==> config.mk <==
export PLATFORM = asap7
export DESIGN_NAME = instr_loader_flat
export DESIGN_NICKNAME = d
export VERILOG_FILES = /design/src/rtl/instr_loader_pkg.sv /design/src/rtl/instr_loader_if.sv /design/src/rtl/instr_loader_word_assembler.sv /design/src/rtl/instr_loader.sv /design/src/flat_wrapper.sv
export SDC_FILE = /design/constraint.sdc
export NUM_CORES = 1
export LEC_CHECK = 0
export ABC_AREA = 1
export BUFFER_PORTS_ARGS = -buffer_cell BUFx2_ASAP7_75t_R
export CAP_MARGIN = 10
export CORE_MARGIN = 1
export CORE_UTILIZATION = 50
export CORNER = TC
export DETAILED_ROUTE_END_ITERATION = 10
export MAX_ROUTING_LAYER = M5
export PLACE_DENSITY_LB_ADDON = 0.15
export SLEW_MARGIN = 30
export SYNTH_ARGS = -nofsm -noshare
export SYNTH_HDL_FRONTEND = slang
export SYNTH_SLANG_ARGS = --single-unit
==> constraint.sdc <==
# times in ps, capacitances in fF
create_clock -name clk -period 530 [get_ports clk]
set_input_delay 106 -clock clk [delete_from_list [all_inputs] [get_ports clk]]
set_output_delay 106 -clock clk [all_outputs]
set_load 10 [all_outputs]
==> src/rtl/instr_loader_pkg.sv <==
// Shared types and constants for the instruction loader.
package instr_loader_pkg;

    localparam int BYTES_PER_WORD = 4;
    localparam int WORD_WIDTH     = 32;

    typedef enum logic [2:0] {
        IDLE,
        RECV,
        WRITE,
        CHECK,
        DONE
    } state_t;

endpackage

==> src/rtl/instr_loader_if.sv <==
// Byte-stream input and instruction-memory write port of the loader.
interface instr_loader_if;
    import instr_loader_pkg::*;

    logic                  start;
    logic [7:0]            byte_in;
    logic                  byte_valid;
    logic                  byte_ready;
    logic                  mem_we;
    logic [WORD_WIDTH-1:0] mem_addr;
    logic [WORD_WIDTH-1:0] mem_wdata;
    logic                  busy;
    logic                  done;
    logic                  error;

    modport master (
        output start, byte_in, byte_valid,
        input  byte_ready, mem_we, mem_addr, mem_wdata, busy, done, error
    );

    modport slave (
        input  start, byte_in, byte_valid,
        output byte_ready, mem_we, mem_addr, mem_wdata, busy, done, error
    );

endinterface

==> src/rtl/instr_loader_word_assembler.sv <==
// Little-endian byte-to-word assembler; nextWord is the word completed by the
// byte currently offered, valid as a full word when wordDone is high.
module word_assembler
    import instr_loader_pkg::*;
(
    input  logic                  clk,
    input  logic                  reset,
    input  logic                  accept,
    input  logic [7:0]            byteIn,
    output logic [WORD_WIDTH-1:0] nextWord,
    output logic                  wordDone
);

    localparam int CNT_W = $clog2(BYTES_PER_WORD);

    // Earlier bytes shift down so the first accepted byte ends up in [7:0].
    logic [WORD_WIDTH-9:0] shiftReg;
    logic [CNT_W-1:0]      byteCnt;

    assign nextWord = {byteIn, shiftReg};
    assign wordDone = accept && (byteCnt == CNT_W'(BYTES_PER_WORD - 1));

    always_ff @(posedge clk) begin
        if (reset) begin
            shiftReg <= '0;
            byteCnt  <= '0;
        end else if (accept) begin
            shiftReg <= nextWord[WORD_WIDTH-1:8];
            byteCnt  <= byteCnt + CNT_W'(1);
        end
    end

endmodule

==> src/rtl/instr_loader.sv <==
// Streams bytes into NUM_INSTRUCTIONS instruction words and writes them out.
// Optional trailing checksum word compiled in with INSTR_LOADER_CHECKSUM_EN.
//
// state | meaning
// IDLE  | waiting for start after reset
// RECV  | accepting data bytes of the current word
// WRITE | one-cycle memory write of the assembled word
// CHECK | accepting the four checksum bytes
// DONE  | session complete, waiting for start
module instr_loader
    import instr_loader_pkg::*;
#(
    parameter int NUM_INSTRUCTIONS = 13
) (
    input  logic           clk,
    input  logic           reset,
    instr_loader_if.slave  bus
);

    localparam int IDX_W = $clog2(NUM_INSTRUCTIONS + 1);
    localparam logic [IDX_W-1:0] LAST_IDX = IDX_W'(NUM_INSTRUCTIONS);

    state_t                state;
    logic [IDX_W-1:0]      wordIdx;
    logic [IDX_W-1:0]      idxNext;
    logic                  accept;
    logic [WORD_WIDTH-1:0] nextWord;
    logic                  wordDone;

    assign accept  = bus.byte_valid & bus.byte_ready;
    assign idxNext = wordIdx + IDX_W'(1);

    word_assembler u_asm (
        .clk      (clk),
        .reset    (reset),
        .accept   (accept),
        .byteIn   (bus.byte_in),
        .nextWord (nextWord),
        .wordDone (wordDone)
    );

`ifdef INSTR_LOADER_CHECKSUM_EN
    logic [WORD_WIDTH-1:0] xorAcc;

    always_ff @(posedge clk) begin
        if (reset) begin
            xorAcc <= '0;
        end else if ((state == IDLE || state == DONE) && bus.start) begin
            xorAcc <= '0;
        end else if (state == RECV && wordDone) begin
            xorAcc <= xorAcc ^ nextWord;
        end
    end
`else
    assign bus.error = 1'b0;
`endif

    always_ff @(posedge clk) begin
        if (reset) begin
            state          <= IDLE;
            wordIdx        <= '0;
            bus.byte_ready <= 1'b0;
            bus.mem_we     <= 1'b0;
            bus.mem_addr   <= '0;
            bus.mem_wdata  <= '0;
            bus.busy       <= 1'b0;
            bus.done       <= 1'b0;
`ifdef INSTR_LOADER_CHECKSUM_EN
            bus.error      <= 1'b0;
`endif
        end else begin
            case (state)
                IDLE, DONE: begin
                    if (bus.start) begin
                        state          <= RECV;
                        wordIdx        <= '0;
                        bus.byte_ready <= 1'b1;
                        bus.busy       <= 1'b1;
                        bus.done       <= 1'b0;
`ifdef INSTR_LOADER_CHECKSUM_EN
                        bus.error      <= 1'b0;
`endif
                    end
                end
                RECV: begin
                    if (wordDone) begin
                        state          <= WRITE;
                        bus.byte_ready <= 1'b0;
                        bus.mem_we     <= 1'b1;
                        bus.mem_addr   <= WORD_WIDTH'(wordIdx) << 2;
                        bus.mem_wdata  <= nextWord;
                    end
                end
                WRITE: begin
                    bus.mem_we <= 1'b0;
                    wordIdx    <= idxNext;
                    if (idxNext == LAST_IDX) begin
`ifdef INSTR_LOADER_CHECKSUM_EN
                        state          <= CHECK;
                        bus.byte_ready <= 1'b1;
`else
                        state          <= DONE;
                        bus.busy       <= 1'b0;
                        bus.done       <= 1'b1;
`endif
                    end else begin
                        state          <= RECV;
                        bus.byte_ready <= 1'b1;
                    end
                end
`ifdef INSTR_LOADER_CHECKSUM_EN
                CHECK: begin
                    if (wordDone) begin
                        state          <= DONE;
                        bus.byte_ready <= 1'b0;
                        bus.busy       <= 1'b0;
                        bus.done       <= 1'b1;
                        bus.error      <= (nextWord != xorAcc);
                    end
                end
`endif
                default: begin
                    state          <= IDLE;
                    bus.byte_ready <= 1'b0;
                    bus.mem_we     <= 1'b0;
                    bus.busy       <= 1'b0;
                end
            endcase
        end
    end

endmodule

==> src/flat_wrapper.sv <==
// flat-port wrapper written by rule: the top's interface ports become plain ports
module instr_loader_flat import instr_loader_pkg::*;
#(
    parameter int NUM_INSTRUCTIONS = 13
)
  (clk, reset, bus_start, bus_byte_in, bus_byte_valid, bus_byte_ready, bus_mem_we, bus_mem_addr, bus_mem_wdata, bus_busy, bus_done, bus_error);
  instr_loader_if bus_i ();
  input  logic clk;
  input  logic reset;
  input wire logic [$bits(bus_i.start)-1:0] bus_start;
  input wire logic [$bits(bus_i.byte_in)-1:0] bus_byte_in;
  input wire logic [$bits(bus_i.byte_valid)-1:0] bus_byte_valid;
  output wire logic [$bits(bus_i.byte_ready)-1:0] bus_byte_ready;
  output wire logic [$bits(bus_i.mem_we)-1:0] bus_mem_we;
  output wire logic [$bits(bus_i.mem_addr)-1:0] bus_mem_addr;
  output wire logic [$bits(bus_i.mem_wdata)-1:0] bus_mem_wdata;
  output wire logic [$bits(bus_i.busy)-1:0] bus_busy;
  output wire logic [$bits(bus_i.done)-1:0] bus_done;
  output wire logic [$bits(bus_i.error)-1:0] bus_error;
  assign bus_i.start = bus_start;
  assign bus_i.byte_in = bus_byte_in;
  assign bus_i.byte_valid = bus_byte_valid;
  assign bus_byte_ready = bus_i.byte_ready;
  assign bus_mem_we = bus_i.mem_we;
  assign bus_mem_addr = bus_i.mem_addr;
  assign bus_mem_wdata = bus_i.mem_wdata;
  assign bus_busy = bus_i.busy;
  assign bus_done = bus_i.done;
  assign bus_error = bus_i.error;
  instr_loader #(.NUM_INSTRUCTIONS(NUM_INSTRUCTIONS)) u_core (.clk(clk), .reset(reset), .bus(bus_i));
endmodule
==> results of run 1 <==
worst max-delay path by stage:
| stage | to | slack (ps) | cells past startpoint |
|---|---|---|---|
| after detailed placement | u_core.u_asm.byteCnt[1] | 129 | 3 |
| after CTS | u_core.u_asm.byteCnt[1] | 197 | 3 |
| final | u_core.u_asm.byteCnt[1] | 195 | 3 |
| after global placement | u_core.u_asm.byteCnt[1] | 131 | 3 |
| after floorplan | u_core.u_asm.shiftReg[10] | 265 | 5 |
| after global routing | u_core.u_asm.byteCnt[1] | 185 | 3 |
power breakdown:
part           internal [mW]  switching (mW)  leakage (nW)
clock network         0.0510          0.0585          2.07
registers              0.169         0.00244          16.1
logic                 0.0125          0.0360          33.1
total                  0.232          0.0969          51.3
per-stage QoR:
| step | util (%) | total power [mW] | hold slack [ps] |
|---|---|---|---|
| final | 56.1 | 0.329 | 51.7 |
| after CTS | 56.1 | 0.330 | 52.2 |
| after detailed placement | 54.4 | 0.227 | 53.6 |
| after global routing | 56.1 | 0.337 | 54.6 |
| after floorplan | - | 0.226 | 51.4 |
| after global placement | 54.4 | 0.227 | 53.0 |
per-layer routing:
metal / up-vias / track usage (%) / routed length [µm]
M1: 1321 / - / -
M6: 0 / - / 0
M3: 133 / 13.4 / 387
M7: - / - / 0
M5: 0 / 3.02 / 41
M2: 1681 / 16.8 / 371
M4: 48 / 2.34 / 61
cell families (layout without fill, tap and decap cells):
logic type	count (synthesis)	count (layout)	share of synthesized area [%]
DFF	73	73	40.1
and+or+nand+nor	72	72	16.7
buffers and inverters	129	146	15.5
AOI/OAI and AO/OA	141	141	27.6
other	1	29	0.0823
placed cells by master, fill, tap and decap left out, drive strengths merged, types with 5 or more instances in the layout:
| master | instances |
|---|---|
| INV | 80 |
| AO21 | 40 |
| TIELO | 29 |
| NAND2 | 48 |
| AOI21 | 44 |
| DFFHQN | 73 |
| BUF | 66 |
| OAI21 | 5 |
| OA21 | 49 |
| NOR2 | 16 |
critical path, delay by kind of cell:
kind | cells | cell delay [ps]
compound gates | 1 | 87
buf+inv | 2 | 187
layout make-up:
type                       instances  area share [%]
multi-input combinational        213            41.0
sequential                        73            37.0
timing repair buffer              53            6.88
inverter                          77            6.12
tap                               74            3.76
clock buffer                      13            2.59
tie                               29            2.21
clock inverter                     3           0.381
sequential cells by signal (all words and copies together) (netlist names), 2 cells and up:
| signal | count |
|---|---|
| u_core.bus.mem_wdata | 32 |
| u_core.u_asm.shiftReg | 24 |
| u_core.bus.mem_addr | 4 |
| u_core.wordIdx | 4 |
| u_core.state | 3 |
| u_core.u_asm.byteCnt | 2 |
==> impl_results.md, run 1 <==
- Status: finished clean
- WL final: 861 µm
- Synth top cells by count: 73 x DFFHQNx1, 71 x INVx1, 49 x OA21x2
- Tmin final: 335 ps
- Sequential Area: 21.3 µm²
- Crit path launch type: primary input
- Drt first pass iters: 2
- Port Buffers: 51
- Hold Vio Cnt, Final: 0
- Nets@finish: 468
- Synth Flop Type: DFFHQNx1
- CP arrival: 394 ps
- CP max stage cell: INVx1
- Crit Path Class: primary input to flip-flop
- Clock skew: 6.06 ps
- Seq/Total Area, Yosys: 40.1%
- FF-to-FF Start: u_core.bus.byte_ready
- Final setup TNS: 0 ps
- CTS max path bufs: 2
- Routability cong.: 0.545
- Cts repair resizes: 0
- # diodes: 0
- Post-CTS Setup Bufs: 0
- R2R depth: 5
- First-pass GRT wire length: 1420 µm
- TritonCTS buffer count: 9
- Share of cells above drive strength 1: 35.8%
- Synth Register Bits: 73
- CTS Sinks: 73
- HP Start: u_core.bus.mem_we
- Post-Layout Inst Area: 57.5 µm²
- Crit-path max FO: 28
- Worst hold path type: flip-flop to flip-flop
- Hpwl dp: 604 µm
- Syn_area_per_cell: 0.128 µm²
- Die ar.: 151 µm²
- Vias: 3183
- P&R area growth vs syn: 8.15%
- Critical Path End Type: flip-flop
- Wire length per cell: 1.61 µm
- Tcrit/Tclk final: 63.3%
- CTS tree: built
- Post-synth top area share: 40.1%
- Warnings, synthesis: 1
- Slew HR: 34.7%
- Setup slack, reg-to-reg: 212 ps
- Post-synth top area cell: DFFHQNx1
- Grt ovf: 0
- Critical Path Max Stage Delay: 122 ps
- Setup ws final: 195 ps
- Most common cell in the netlist: DFFHQNx1
- Final Max Tran Viols: 0
- Worst skew pair latency: 65 ps
- Die W: 12.3 µm
- Multi-input logic area: 23.6 µm²
- Critical path launch point: reset
- Worst Tran Pin Value: 209 ps
- FF-to-FF End: u_core.bus.mem_wdata[20]
- Top cells by area, synth: DFFHQNx1 40%, AOI21x1 9.7%, OA21x2 9.4%, NAND2x2 8.8%, AO21x1 6.6%
- Hold Path End: u_core.bus.mem_we
- Drt initial violations: 61
- Core Box Area: 102 µm²
- Cells after DPL: 519
- Fill cells: 589
- Initial core utilization: 51.8%
- Pin count of the biggest net entering global routing: 39
- Share of synthesized registers carrying an async set or reset: 0%
- Die H: 12.3 µm
- CP Cell Sequence: BUFx2 -> INVx1 -> OA211x2
- All-Layer GR Usage: 9.40%
- Row count: 37
- Clk pin slew, worst setup/hold paths: 35 ps
- Number of global-route vias before repair: 3038
- LEAKAGE: 51.3 nW
- Hold buffer count at cts: 0
- Post-route insts no fill: 535
- WP data required: 588 ps
- PD cells: 5730 nW/µm²
- Synthesized area: 53.1 µm²
- Max frequency: 2980 MHz
- Via density: 5.95
- Final setup vio count: 0
- RSZ-0062 raised after global routing: false
- Max IR drop VDD: 2.59 mV
- WHS Path Cells: 1
- Root Buffer: BUFx2
- Maxcap violations: 0
- Mapped Cells: 416
- DRC: 0
- Post-DP Area: 55.8 µm²
- H-tree depth reported by CTS: 3
- Final ANT Viol Nets: 0
- Io pins: 81
- Yosys cell types: 25
- Post-placement worst setup slack: 129 ps
(Power assumes the default switching activity.)
==> run 2: changes to the inputs <==
--- a/config.mk
+++ b/config.mk
@@ -5,11 +5,11 @@
 export SDC_FILE = /design/constraint.sdc
 export NUM_CORES = 1
 export LEC_CHECK = 0
-export ABC_AREA = 1
+export ABC_AREA = 0
 export BUFFER_PORTS_ARGS = -buffer_cell BUFx2_ASAP7_75t_R
 export CAP_MARGIN = 10
 export CORE_MARGIN = 1
-export CORE_UTILIZATION = 50
+export CORE_UTILIZATION = 49
 export CORNER = TC
 export DETAILED_ROUTE_END_ITERATION = 10
 export MAX_ROUTING_LAYER = M5
==> constraint.sdc (replaced) <==
# times in ps, capacitances in fF
create_clock -name clk -period 270 [get_ports clk]
set_input_delay 54 -clock clk [delete_from_list [all_inputs] [get_ports clk]]
set_output_delay 54 -clock clk [all_outputs]
set_load 10 [all_outputs]
==> impl_results.md, run 2 <==
- # diodes: 0
- H-tree depth reported by CTS: 3
- Final setup vio count: 0
- Number of global-route vias before repair: 2709
- CTS Sinks: 73
- Vias: 2898
- Seq/Total Area, Yosys: 47.4%
- Drt first pass iters: 4
- Critical Path Max Stage Delay: 58 ps
- Post-synth top area cell: DFFHQNx1
- Highest Signal Layer: M5
- Synth Register Bits: 73
- Die W: 11.6 µm
- Cts repair resizes: 0
- Tmin final: 252 ps
- Pin count of the biggest net entering global routing: 57
- Post-synth top area share: 47.4%
- WL final: 752 µm
- Drt initial violations: 146
- PD cells: 12000 nW/µm²
- Final setup TNS: 0 ps
- Crit-path max FO: 4
- Commonest non-fill, non-tap cells in the layout: 73 x DFFHQNx1, 61 x OA211x2, 60 x BUFx2, 58 x INVx1, 43 x NAND2x1
- Final ANT Viol Nets: 0
- Share of cells above drive strength 1: 38.0%
- Root Buffer: BUFx2
- Initial core utilization: 50.0%
- Critical Path End Type: primary output
- R2R depth: 5
- Warnings, synthesis: 1
- LEAKAGE: 47.9 nW
- Synthesized area: 44.9 µm²
- Tot Pwr: 603 µW
- Worst hold path type: primary input to flip-flop
- WL M4: 44 µm
- Worst Tran Pin Value: 84.8 ps
- Maxcap violations: 0
- Top cells by area, synth: DFFHQNx1 47%, OA211x2 16%, NAND2x1 8.4%, BUFx2 7.1%, INVx1 5.7%
- WP data required: 216 ps
- Yosys cell types: 27
- Crit Path Class: flip-flop to primary output
- CP Cell Sequence: BUFx3 -> INVx2 -> BUFx2
- Post-CTS Setup Bufs: 0
- Most common cell in the netlist: DFFHQNx1
- Io pins: 81
- Final Max Tran Viols: 0
- Hold Vio Cnt, Final: 0
- Post-route insts no fill: 475
- Via density: 6.10
- Hold buffer count at cts: 0
- Grt ovf: 0
- Worst skew pair latency: 64 ps
- Clk pin slew, worst setup/hold paths: 35 ps
- CP max stage cell: DFFHQNx1
- Wire length on M3: 331 µm
- CP arrival: 198 ps
- Routed length on M2: 328 µm
- Core Box Area: 89.8 µm²
- Port Buffers: 51
- Wire length per cell: 1.58 µm
- Max IR drop VDD: 3.13 mV
- All-Layer GR Usage: 9.04%
- Nets@finish: 414
- Most common cell after layout, fill and taps aside: DFFHQNx1
- CTS tree: built
- Register with the highest flop count: u_core.bus.mem_wdata
- Die H: 11.6 µm
- WHS Path Cells: 2
- Clock skew: 6.00 ps
- Syn_area_per_cell: 0.128 µm²
- Max frequency: 3960 MHz
- DRC: 0
- Share of synthesized registers carrying an async set or reset: 0%
- Die ar.: 134 µm²
- Row count: 35
- Tcrit/Tclk final: 93.5%
- Regs by FF count: u_core.bus.mem_wdata x32, u_core.u_asm.shiftReg x24
- Hpwl dp: 536 µm
- Status: finished clean
- First-pass GRT wire length: 1200 µm
- Crit path launch type: flip-flop
- TritonCTS buffer count: 9
- CTS max path bufs: 2
- Largest register FFs: 32
- Synth top cells by count: 73 x DFFHQNx1, 61 x OA211x2, 58 x INVx1
- Mapped Cells: 351
- Synth Flop Type: DFFHQNx1
- Routability cong.: 0.530
- P&R area growth vs syn: 12.3%
- RSZ-0062 raised after global routing: false
- Slew HR: 73.5%
- Cells after DPL: 461
run 2: changes by cell type in the layout (fill, tap and decap cells not counted), moves of 5 or more:
cell,before,now
NAND2x1,16,43
OR3x1,2,28
AO21x1,40,3
BUFx3,1,10
NAND2x2,32,0
AOI21x1,44,3
AND3x1,0,5
OA211x2,1,61
INVx1,71,58
OA21x2,49,4
NOR2x1,12,3
run 2: routing by layer:
layer	vias to the layer above	GRT usage [%]
M7	-	-
M6	0	-
M4	56	1.93
M5	0	4.03
M2	1491	16.3
M3	157	12.1
M1	1194	-
run 2: power breakdown:
| part | switching (mW) | internal [mW] | total, mW |
|---|---|---|---|
| Combinational | 0.0520 | 0.0193 | 0.0713 |
| Sequential | 0.00748 | 0.330 | 0.337 |
| Clock | 0.107 | 0.0879 | 0.195 |
run 2: final timing paths:
| path | slack [ps] | start | endpoint |
|---|---|---|---|
| max | 18 | u_core.bus.byte_ready | bus_byte_ready |
| min | 6 | reset | u_core.wordIdx[0] |
| max reg2reg | 32 | u_core.u_asm.byteCnt[0] | u_core.bus.mem_wdata[19] |
| min reg2reg | 62 | u_core.wordIdx[1] | u_core.wordIdx[1] |
run 2: stage by stage:
stage,setup WS (ps),util [%],area (µm²),hold WS [ps]
2_1_floorplan,22.7,-,46.1,59.8
3_3_place_gp,15.8,54.5,49.0,61.6
3_5_place_dp,13.8,54.5,49.0,61.8
4_1_cts,13.3,56.1,50.4,5.57
5_1_grt,6.28,56.1,50.4,2.53
6_report,17.6,56.1,50.4,6.46
run 2: critical path: cells and delay by family, from the launching register on:
kind,cells,cell delay (ps)
buf+inv,3,77
flops,1,58
run 2: final cells by class:
type,instances,area (µm²)
repair buffers,63,4.88
inverters,60,2.65
tie cells,29,1.27
well taps,70,2.04
multi-input cells,166,16.8
clock inverters,1,0.0729
fillers,522,39.4
clock buffers,13,1.39
flip-flops and latches,73,21.3
run 2: cell families (layout without fill, tap and decap cells):
logic type      Yosys count  after routing  synth area share, %
compound gates           74             74                 19.1
xor+xnor                  1              1                0.357
buf+inv                 111            137                 15.0
flops                    73             73                 47.4
other cells               1             29               0.0974
simple gates             91             91                 18.0
